<file path="src/rtl/fp_dot_pkg.sv">
// fp_dot_pkg: shared types and constants for the dot-product sequencer.
// Optional build macro for the whole slice: FP_DOT_TIMEOUT_EN.
package fp_dot_pkg;

  localparam int FP_W = 32;
  localparam logic [FP_W-1:0] FP_ZERO = 32'h00000000;

  typedef enum logic [1:0] {
    IDLE,
    ISSUE,
    WAIT,
    OUT
  } state_t;

endpackage

</file>
<file path="src/rtl/fp_dot_out_reg.sv">
// fp_dot_out_reg: result hold register with valid/ready handshake.
// Holds data and flags stable from load until the consumer accepts.
module fp_dot_out_reg
  import fp_dot_pkg::*;
(
  input  logic            clk,
  input  logic            aresetn,
  input  logic            load,
  input  logic [FP_W-1:0] load_data,
  input  logic            load_trunc,
  input  logic            load_err,
  input  logic            out_ready,
  output logic            out_valid,
  output logic [FP_W-1:0] out_data,
  output logic            out_trunc,
  output logic            out_err,
  output logic            done
);

  assign done = out_valid && out_ready;

  always_ff @(posedge clk) begin
    if (!aresetn) begin
      out_valid <= 1'b0;
      out_data  <= FP_ZERO;
      out_trunc <= 1'b0;
      out_err   <= 1'b0;
    end else if (load) begin
      out_valid <= 1'b1;
      out_data  <= load_data;
      out_trunc <= load_trunc;
      out_err   <= load_err;
    end else if (done) begin
      out_valid <= 1'b0;
      out_data  <= FP_ZERO;
      out_trunc <= 1'b0;
      out_err   <= 1'b0;
    end
  end

endmodule

</file>
<file path="src/rtl/fp_dot_sequencer.sv">
// fp_dot_sequencer: drives a pipelined FP MAC one pair at a time.
// Define FP_DOT_TIMEOUT_EN to bound the wait for each MAC result.
module fp_dot_sequencer
  import fp_dot_pkg::*;
#(
  parameter int MAX_LEN = 256,
  parameter int TIMEOUT = 64
) (
  input  logic            clk,
  input  logic            aresetn,
  input  logic            in_valid,
  output logic            in_ready,
  input  logic [FP_W-1:0] in_a,
  input  logic [FP_W-1:0] in_b,
  input  logic            in_last,
  output logic            mac_tvalid,
  output logic [FP_W-1:0] mac_a,
  output logic [FP_W-1:0] mac_b,
  output logic [FP_W-1:0] mac_c,
  input  logic            mac_res_tvalid,
  input  logic [FP_W-1:0] mac_res_tdata,
  output logic            out_valid,
  input  logic            out_ready,
  output logic [FP_W-1:0] out_data,
  output logic            out_trunc,
  output logic            out_err
);

  localparam int CW = $clog2(MAX_LEN + 1);

  state_t          state, next;
  logic [FP_W-1:0] acc;
  logic [CW-1:0]   count;
  logic            last_q;
  logic            rst_done;
  logic            accept;
  logic            done;
  logic            load;
  logic [FP_W-1:0] ld_data;
  logic            ld_trunc;
  logic            ld_err;
  logic            tmo;

  assign in_ready   = (state == IDLE) && rst_done;
  assign accept     = in_valid && in_ready;
  assign mac_tvalid = (state == ISSUE);

`ifdef FP_DOT_TIMEOUT_EN
  localparam int WW = $clog2(TIMEOUT + 1);
  logic [WW-1:0] wait_cnt;

  always_ff @(posedge clk) begin
    if (!aresetn || state != WAIT) begin
      wait_cnt <= '0;
    end else begin
      wait_cnt <= wait_cnt + WW'(1);
    end
  end

  assign tmo = (wait_cnt == WW'(TIMEOUT - 1));
`else
  assign tmo = 1'b0;
`endif

  always_ff @(posedge clk) begin
    if (!aresetn) begin
      state <= IDLE;
    end else begin
      state <= next;
    end
  end

  always_comb begin
    next     = state;
    load     = 1'b0;
    ld_data  = mac_res_tdata;
    ld_trunc = 1'b0;
    ld_err   = 1'b0;
    unique case (state)
      IDLE: begin
        if (accept) next = ISSUE;
      end
      ISSUE: next = WAIT;
      WAIT: begin
        if (mac_res_tvalid) begin
          if (last_q || count == CW'(MAX_LEN)) begin
            next     = OUT;
            load     = 1'b1;
            ld_trunc = !last_q;
          end else begin
            next = IDLE;
          end
        end else if (tmo) begin
          // Report the last good partial sum alongside the error.
          next    = OUT;
          load    = 1'b1;
          ld_data = acc;
          ld_err  = 1'b1;
        end
      end
      OUT: begin
        if (done) next = IDLE;
      end
      default: next = IDLE;
    endcase
  end

  always_ff @(posedge clk) begin
    if (!aresetn) begin
      rst_done <= 1'b0;
      acc      <= FP_ZERO;
      count    <= '0;
      last_q   <= 1'b0;
      mac_a    <= FP_ZERO;
      mac_b    <= FP_ZERO;
      mac_c    <= FP_ZERO;
    end else begin
      rst_done <= 1'b1;
      if (accept) begin
        mac_a  <= in_a;
        mac_b  <= in_b;
        mac_c  <= acc;
        last_q <= in_last;
        count  <= count + CW'(1);
      end
      if (state == WAIT && mac_res_tvalid) begin
        acc <= mac_res_tdata;
      end
      if (done) begin
        acc    <= FP_ZERO;
        count  <= '0;
        last_q <= 1'b0;
      end
    end
  end

  fp_dot_out_reg u_out (
    .clk        (clk),
    .aresetn    (aresetn),
    .load       (load),
    .load_data  (ld_data),
    .load_trunc (ld_trunc),
    .load_err   (ld_err),
    .out_ready  (out_ready),
    .out_valid  (out_valid),
    .out_data   (out_data),
    .out_trunc  (out_trunc),
    .out_err    (out_err),
    .done       (done)
  );

endmodule
</file>
<file path="config.mk">
export PLATFORM = ihp-sg13g2
export DESIGN_NAME = fp_dot_sequencer
export DESIGN_NICKNAME = d
export VERILOG_FILES = /design/src/rtl/fp_dot_pkg.sv /design/src/rtl/fp_dot_out_reg.sv /design/src/rtl/fp_dot_sequencer.sv
export SDC_FILE = /design/constraint.sdc
export NUM_CORES = 1
export LEC_CHECK = 0
export ABC_AREA = 1
export BUFFER_PORTS_ARGS = -buffer_cell sg13g2_buf_4
export CAP_MARGIN = 20
export CORE_MARGIN = 35
export CORE_UTILIZATION = 52
export DETAILED_ROUTE_END_ITERATION = 8
export PLACE_DENSITY = 0.92
export SYNTH_ARGS = -nofsm -noshare
export SYNTH_HDL_FRONTEND = slang
export SYNTH_SLANG_ARGS = --single-unit
</file>
<file path="constraint.sdc">
create_clock -name clk -period 1.18 [get_ports clk]
set_input_delay 0.059 -clock clk [delete_from_list [all_inputs] [get_ports clk]]
set_output_delay 0.059 -clock clk [all_outputs]
set_load 0.05 [all_outputs]
</file>
[Word level (Yosys, flattened, before mapping)]
Index checks and enable logic that the tools add are counted.
Word-level totals
  output and inout bits: 133
  RAM bits: 0
  logic and storage cells: 47
  register bits: 175
  memories kept: 0
  memory bits (read-only): 0
  bits in latches: 0
  input port bits: 102
Cells by class
  multiply operators: 0
  reductions and logical operators: 10
  divide/modulo/power cells: 0
  shifts and indexed selects: 0
  equality and inequality tests: 7
  muxes and demuxes: 17
  bitwise gates (word level): 1
  add/subtract/negate cells: 1
  order comparisons: 0
Operators by type and width (count)
  32-bit two-way mux: 2
  1-bit two-way mux: 10
  9-bit by 1-bit adder with 9-bit output, second input constant: 1
  9-bit equality test, second input constant: 1
  2-bit two-way mux: 4
  2-bit case mux with 4 select lines: 1
  2-bit != test, second input constant: 3
  2-bit equality test, second input constant: 2
  1-bit logical AND: 4
  3-bit AND reduction: 1
  2-bit by 1-bit equality test with 1-bit output, second input constant: 1
  2-bit logical NOT: 1
  2-bit nonzero test: 1
  2-bit OR reduction: 1
  1-bit logical NOT: 1
  1-bit logical OR: 1
  1-bit NOT: 1

[Depth between registers and ports, before layout]
Gate-level depths: netlist of the first run.
  depth after elaboration: 6
  gate-level depth with buffers: 11
  depth with buffers taken out: 9

[By module]
A second synthesis of the first run with hierarchy kept.
Unflattened totals
  cell total of the unflattened synthesis: 798
  area total of the unflattened synthesis: 13958.2 um^2
By module, submodules not included
  fp_dot_sequencer: area an instance 10908.2 um^2, sequential area each 6907.4 um^2, times used 1, cells each 640
  fp_dot_out_reg: area an instance 3050.0 um^2, sequential area each 1714.6 um^2, times used 1, cells each 158

[Worst setup path after synthesis of the first run]
OpenSTA, ideal clock, no wires.
  kind: register to register
  start point: register u_out.out_valid
  end point: register acc[12]
  buffers on the path: 3
  stages on the path, launching flop included: 9
  slack: 166 ps
  data arrival time: 891 ps
  data required time: 1057 ps
  period minus slack after synthesis: 1014 ps
  library setup time: 123 ps
  cell sequence: dfrbpq_1 -> nand2_1 -> buf_2 -> inv_1 -> nor2_1 -> inv_1 -> buf_4 -> buf_4 -> a21oi_1
Between the ends
  cells in the longest elaborated chain, start to end: 2
Ends and longest elaborated chain
  start, declared: RTL line fp_dot_out_reg.sv:13  | output logic out_valid,
  start signal, assigned: RTL line fp_dot_out_reg.sv:24  | out_valid <= 1'b0;
  start signal, assigned: RTL line fp_dot_out_reg.sv:29  | out_valid <= 1'b1;
  start signal, assigned: RTL line fp_dot_out_reg.sv:34  | out_valid <= 1'b0;
  1-bit logical AND: RTL line fp_dot_out_reg.sv:20  | assign done = out_valid && out_ready;
  2-bit OR reduction (no line)
  end signal, assigned: RTL line fp_dot_sequencer.sv:127  | acc <= mac_res_tdata;
  end, declared: RTL line fp_dot_sequencer.sv:32  | logic [FP_W-1:0] acc;
No other way between the ends.
A chain may end at the register's enable or synchronous reset.

[Worst setup path after layout of the first run]
  start point: register state[0]
  end point: register mac_b[27]
Between the ends
  cells in the longest elaborated chain, start to end: 3
Ends and longest elaborated chain
  start, declared: RTL line fp_dot_sequencer.sv:31  | state_t state, next;
  start signal, assigned: RTL line fp_dot_sequencer.sv:69  | state <= next;
  2-bit logical NOT: RTL line fp_dot_sequencer.sv:44  | assign in_ready = (state == IDLE) && rst_done;
  1-bit logical AND: RTL line fp_dot_sequencer.sv:44
  1-bit logical AND: RTL line fp_dot_sequencer.sv:45  | assign accept = in_valid && in_ready;
  end signal, assigned: RTL line fp_dot_sequencer.sv:121  | mac_b <= in_b;
  end, declared: RTL line fp_dot_sequencer.sv:18  | output logic [FP_W-1:0] mac_b,
No other way between the ends.

==> key figures, run 1 <==
Synthesis
  – Top post-synthesis cells by area: dfrbpq_1 63%, a21oi_1 11%, o21ai_1 6.6%
  – Mapped Avg Cell Area: about 17 um2
  – Area leader, netlist: dfrbpq_1
  – Post-synth top area share: roughly 63%
  – Register area share after synthesis: a little over three fifths
  – Top FF cell, synth: dfrbpq_1
  – Cell variety after synth: 24
  – Cells after synthesis: 800
  – Yosys warns: 1
  – Post-Syn Area: 13600 um2
  – Yosys reg bits: roughly 180

Power
  – Tot Pwr: just under 20000 uW
  – Leak: 0.466 uW
  – P_int: 14600 uW
  – Comb pwr share: just over 20%
  – Fraction of power spent switching nets: about a quarter
  – Clock Power Share: 31.3%
  – VDD IR max: ~13000 uV
  – PwrDens: around 880 nW/um2
  – Psw: between 4000 and 5000 uW
  – Part of the power in registers: 48.4%

Timing
  – Final setup fails: 0
  – Worst Max-Slew Pin Slew: about 0.20 ns
  – Setup ws final: roughly 0.02 ns
  – Hold Vio Cnt, Final: 0
  – Layout Skew: about 0.0096 ns
  – Max-fanout violation count: 1
  – Maximum clock rate: 0.862 GHz
  – Final Max Tran Viols: 0
  – Final period utilization: a little over nine tenths
  – Relative slew margins: around nine tenths
  – Final Critical Period: around 1.2 ns
  – Unrepaired setup endpoints after global routing: true

Finish
  – Multi-input gate area: about 4000 um2
  – NumNets Final: about 1.5k
  – Register area: approximately 8600 um2
  – FILL cells: about 760
  – Area growth syn-to-layout: 61.7%
  – Share of layout cells above drive strength 1: between 20% and 30%
  – Ant. Diodes: 0

Routing
  – Via count: roughly 7.9k
  – Residual DRC count: 0
  – Routed Antenna Nets: 0
  – Drt total wl: approximately 44000 um
  – Starting DRT DRC Count: between 500 and 600
  – Drt first pass iters: 4
  – Routed wire per std cell: ~31 um
  – Vias per inst: around 5.6

Min path
  – Worst Hold Class: in2reg

Run status
  – Status: finished, violations left
  – Failing checks: fanout limit

Die
  – Die area: 53800 um2
  – Initial Utilization: a little over half
  – # Taps: 0
  – DIE WIDTH: ~230 um
  – Die Y-Extent: about 230 um
  – Placeable core area: roughly 26000 um2
  – # rows: 42
  – Top-Level Pins: 235

CTS
  – Clock buffer count from CTS: 49
  – CTS Root Cell: buf_8
  – Max Root-Sink Buffers: 3
  – Later-pin clock latency in the skew report: 0.37 ns
  – CTS clk-pin slew, worst paths: 0.03 ns
  – CTS H-tree depth: 5
  – Sink Count: 175
  – CTS tree: built

Flow run
  – Max-Cap Viols: 0

Worst setup path
  – Critical Path Sink Type: flip-flop
  – CP Max Fanout: 8
  – Arrival @ worst endpoint: approximately 1.4 ns
  – CP Class: reg2reg
  – Crit path cell chain: nor2_2 -> nand3_1 -> buf_4 -> buf_4 -> buf_2 -> o21ai_1 -> a21oi_1
  – CP dominant cell by count: buf_4
  – Slowest cell delay on critical path: approximately 0.20 ns
  – WP data required: 1.41 ns
  – CP startpoint kind: flip-flop
  – Crit-path slowest cell: dfrbpq_1

Placed design
  – Final Wtd Congestion: ~0.63
  – Input/output buffers: around 230
  – DP HPWL: about 29000 um
  – Pre-CTS setup slack: -0.0132 ns

Global route
  – Antenna violations before repair: 0
  – First-pass GRT wire length: 63000 um
  – Vias in the first global route: about 7.8k
  – GR Util All Layers: 10.5%
  – Grt ovf: 0
  – Largest net degree at the start of global routing: 17
cell type report:
cell class                      instances  area share (%)
Clock inverter                         15           0.370
Sequential cell                       175            38.9
Tie cell                              176            5.80
Clock buffer                           49            6.82
Multi-Input combinational cell        453            18.0
Timing Repair Buffer                  440            27.3
Inverter                              111            2.80
worst max-delay path: cells and delay by family (launching register included):
| family | cells | cell delay [ns] |
|---|---|---|
| AO/OA/AOI/OAI | 2 | 0.26 |
| buffers and inverters | 3 | 0.36 |
| flip-flops | 1 | 0.20 |
| AND/OR/NAND/NOR | 2 | 0.20 |
final timing paths:
path	from	depth (start not counted)	end	slack, ns
max	state[0]	7	mac_b[27]	0.02
min	in_valid	5	count[0]	0.05
max reg2reg	state[0]	7	mac_b[27]	0.02
min reg2reg	mac_a[5]	2	mac_a[5]	0.29
cells in the final DEF (no fill, tap or decap):
master / netlist / layout
o21ai_1: 99 / 99
nand3_1: 36 / 36
dfrbpq_2: 0 / 2
buf_16: 0 / 16
nand2_2: 1 / 11
dlygate4sd3_1: 0 / 102
a21o_1: 1 / 1
inv_4: 2 / 2
buf_2: 13 / 19
inv_1: 108 / 123
buf_4: 4 / 245
buf_8: 3 / 38
nor2b_2: 1 / 2
nor3_2: 1 / 1
buf_1: 39 / 69
nor2_1: 16 / 13
tielo: 1 / 1
tiehi: 1 / 175
nor3_1: 5 / 5
nand2_1: 114 / 104
nor2b_1: 3 / 2
a21oi_1: 170 / 166
xnor2_1: 1 / 1
inv_2: 1 / 1
nor2_2: 2 / 5
a21oi_2: 0 / 4
dfrbpq_1: 175 / 173
nand2b_1: 3 / 3
power groups by stage:
stage	clock network [uW]	logic (uW)	registers (uW)
finish	6070	3940	9380
CTS	6060	3750	9360
global placement	0	3390	9380
detailed placement	0	3490	9410
floorplan	0	1070	10300
global route	6350	4190	9430
sequential cells by signal (all words and copies together) (netlist names), 2 cells and up:
signal / count
acc: 32
mac_c: 32
mac_a: 32
state: 2
u_out.out_data: 32
count: 9
mac_b: 32
cell usage after synthesis (2+ instances only):
master and n:
dfrbpq_1 175, buf_1 39, nand3_1 36, buf_8 3
inv_4 2, a21oi_1 170, nor2b_1 3, nor2_1 16
nand2b_1 3, nor2_2 2, buf_4 4, nand2_1 114
o21ai_1 99, nor3_1 5, buf_2 13, inv_1 108
layer usage:
layer	global-route usage, %	routed length [um]
Metal2	27.1	23300
Metal3	15.4	18500
Metal4	0.537	2190
Metal5	0	3
kinds of logic after synthesis:
logic type | share of synthesized area, %
buf+inv | 8.41
other cells | 0.106
xor+xnor | 0.106
flops | 62.9
simple gates | 10.5
compound gates | 18.0
repair_timing:
| action | CTS | global route |
|---|---|---|
| gates cloned | 0 | 0 |
| hold buffers | 102 | 0 |
| endpoints found under the hold margin | 133 | 0 |
| endpoints found under the setup margin | 7 | 76 |
| resized for setup | 3 | 44 |
| setup buffers | 0 | 9 |
| pin swaps | 0 | 10 |
through the flow:
step	instance area (um2)	setup TNS, ns	utilization, %	hold WS, ns	cells
floorplan	14900	0	-	0.0912	974
global placement	18600	0	72.3	0.239	1244
detailed placement	18600	-0.0262	72.3	0.240	1244
CTS	21800	0	85.0	0.0323	1410
global route	22000	-0.519	85.8	0.0450	1419
finish	22000	0	85.8	0.0540	1419
No activity file was read; power rests on OpenSTA's default activity.
==> inputs of run 2 (changes only) <==
BUFFER_PORTS_ARGS = -buffer_cell sg13g2_buf_1   (was -buffer_cell sg13g2_buf_4)
==> key figures, run 2 (same netlist as run 1, synthesis figures left out) <==
Run status
  – Status: finished, violations left
  – Failing checks: fanout limit

Power
  – VDD IR max: 12300 uV (-4.8%)
  – Psw: 4720 uW (-1.5%)
  – PwrDens: 928 nW/um2 (+5.5%)
  – Clock Power Share: 32.2% (+0.9 points)
  – Fraction of power spent switching nets: 25.1% (+0.39 points)
  – P_int: 14100 uW (-3.5%)
  – Leak: 0.523 uW (+12%)
  – Part of the power in registers: 49.7% (+1.3 points)
  – Comb pwr share: 18.0% (-2.3 points)

Die
  – Die area: 53800 um2 (unchanged)
  – # rows: 42 (unchanged)
  – Placeable core area: 25700 um2 (unchanged)
  – Initial Utilization: 53.1% (unchanged)
  – DIE WIDTH: 232 um (unchanged)
  – Top-Level Pins: 235 (unchanged)
  – # Taps: 0 (unchanged)
  – Die Y-Extent: 232 um (unchanged)

Global route
  – Vias in the first global route: 7641 (-1.8%)
  – Largest net degree at the start of global routing: 17 (unchanged)
  – GR Util All Layers: 9.97% (-0.49 points)
  – Antenna violations before repair: 0 (unchanged)
  – First-pass GRT wire length: 60300 um (-4.3%)
  – Grt ovf: 0 (unchanged)

Routing
  – Drt total wl: 43600 um (-0.99%)
  – Starting DRT DRC Count: 596 (+12%)
  – Vias per inst: 5.69 (+2.6%)
  – Drt first pass iters: 5 (+1)
  – Metal3 Routed Length: 18400 um (-0.59%)
  – Via count: 8044 (+2.1%)
  – Wire length on Metal2: 22000 um (-5.3%)
  – WL Metal4: 3090 um (+41%)
  – Routed Antenna Nets: 0 (unchanged)
  – Residual DRC count: 0 (unchanged)
  – Routed wire per std cell: 30.8 um (-0.57%)

Placed design
  – Dpl cells: 1247 (+0.24%)
  – Final Wtd Congestion: 0.632 (+0.52%)
  – Pre-CTS setup slack: 0.0225 ns (+0.0356 ns)
  – Input/output buffers: 233 (unchanged)
  – DP HPWL: 28300 um (-2.5%)

Timing
  – Hold Vio Cnt, Final: 0 (unchanged)
  – Final Max Tran Viols: 0 (unchanged)
  – Setup ws final: 0.0309 ns (+0.0114 ns)
  – Worst Max-Slew Pin Slew: 0.286 ns (+0.0820 ns)
  – Unrepaired setup endpoints after global routing: true
  – TNS Setup: 0 ns (unchanged)
  – Relative slew margins: 88.6% (-3.3 points)
  – Maximum clock rate: 0.870 GHz (+0.99%)
  – Final period utilization: 97.4% (-0.97 points)
  – Max-fanout violation count: 1 (unchanged)
  – Layout Skew: 0.00841 ns (-0.00115 ns)
  – Final Critical Period: 1.15 ns (-0.0114 ns)
  – Final setup fails: 0 (unchanged)

Worst setup path
  – WP data required: 1.42 ns (about the same)
  – Slowest cell delay on critical path: 0.21 ns (about the same)
  – CP Max Fanout: 8 (unchanged)
  – CP Class: reg2reg
  – CP startpoint kind: flip-flop
  – Crit-path slowest cell: dfrbpq_1
  – Crit path cell chain: inv_1 -> nor2_2 -> nand2_2 -> inv_4 -> buf_1 -> buf_2 -> nand2_1 -> a21oi_1
  – Critical Path Sink Type: flip-flop
  – Arrival @ worst endpoint: 1.39 ns (about the same)

Min path
  – Worst Hold Class: in2reg

CTS
  – Clock buffer count from CTS: 49 (unchanged)
  – Later-pin clock latency in the skew report: 0.37 ns (about the same)
  – CTS tree: built
  – CTS Root Cell: buf_8
  – CTS clk-pin slew, worst paths: 0.03 ns (about the same)
  – Sink Count: 175 (unchanged)
  – CTS H-tree depth: 5 (unchanged)
  – Max Root-Sink Buffers: 3 (unchanged)

Flow run
  – Max-Cap Viols: 0 (unchanged)

Finish
  – FILL cells: 881 (+16%)
  – Share of layout cells above drive strength 1: 7.15% (-17 points)
  – Non-Filler Instances: 1413 (-0.42%)
  – Commonest non-fill, non-tap cell in the layout: buf_1
  – NumNets Final: 1502 (-0.40%)
  – Area growth syn-to-layout: 48.7%
  – Commonest non-fill, non-tap cells in the layout: 298 x buf_1, 175 x tiehi, 174 x dfrbpq_1, 168 x a21oi_1, 123 x inv_1
  – Ant. Diodes: 0 (unchanged)
==> run 2: changes by cell type in the layout (fill, tap and decap cells not counted), sizes merged <==
cell,previous run,this run
dlygate4sd3,102,100
buf,387,383
==> run 2: layer usage <==
| metal | vias to the layer above | global-route usage (%) |
|---|---|---|
| Metal4 | 2 | 0.419 |
| Metal5 | - | 0 |
| Metal3 | 416 | 15.3 |
| Metal1 | 3785 | - |
| Metal2 | 3841 | 25.2 |
==> run 2: what timing repair did <==
action | in CTS | in global routing
hold buffers | 100 | 0
endpoints found under the hold margin | 131 | 0
cloned | 0 | 0
endpoints found under the setup margin | 1 | 75
pin swaps | 0 | 5
setup buffers | 0 | 2
gates resized for setup | 1 | 26
==> run 2: final timing paths <==
path	start	endpoint	slack (ns)	depth (start not counted)
max	state[1]	acc[19]	0.03	8
min	in_valid	count[0]	0.08	5
max reg2reg	state[1]	acc[19]	0.03	8
min reg2reg	mac_c[6]	mac_c[6]	0.28	2
==> run 2: through the flow <==
stage,instance area [um2],power (uW),hold slack [ns],util [%]
3_3_place_gp,16900,12200,0.246,65.9
3_5_place_dp,16900,12400,0.255,65.9
5_1_grt,20300,19400,0.0862,78.9
2_1_floorplan,14900,11400,0.0912,-
6_report,20300,18800,0.0773,78.9
4_1_cts,20100,18600,0.0483,78.4
==> run 2: cell type report <==
cell class	count	area, um2	area share (%)
sequential	175	8570	42.3
timing repair buffer	434	4280	21.1
multi-input combinational	453	3930	19.4
clock buffer	49	1500	7.42
tie	176	1280	6.30
inverter	111	617	3.04
clock inverter	15	81.6	0.403
==> run 2: worst max-delay path: cells and delay by family (launching register included) <==
family          cells  cell delay (ns)
compound gates      1             0.07
flops               1             0.21
buf+inv             4             0.45
simple gates        3             0.30
==> run 2: power groups by stage <==
stage	combinational (uW)	clock (uW)	sequential, uW
6_report	3390	6060	9350
5_1_grt	3640	6360	9390
4_1_cts	3220	6030	9330
3_5_place_dp	2980	0	9390
3_3_place_gp	2900	0	9350
2_1_floorplan	1070	0	10300
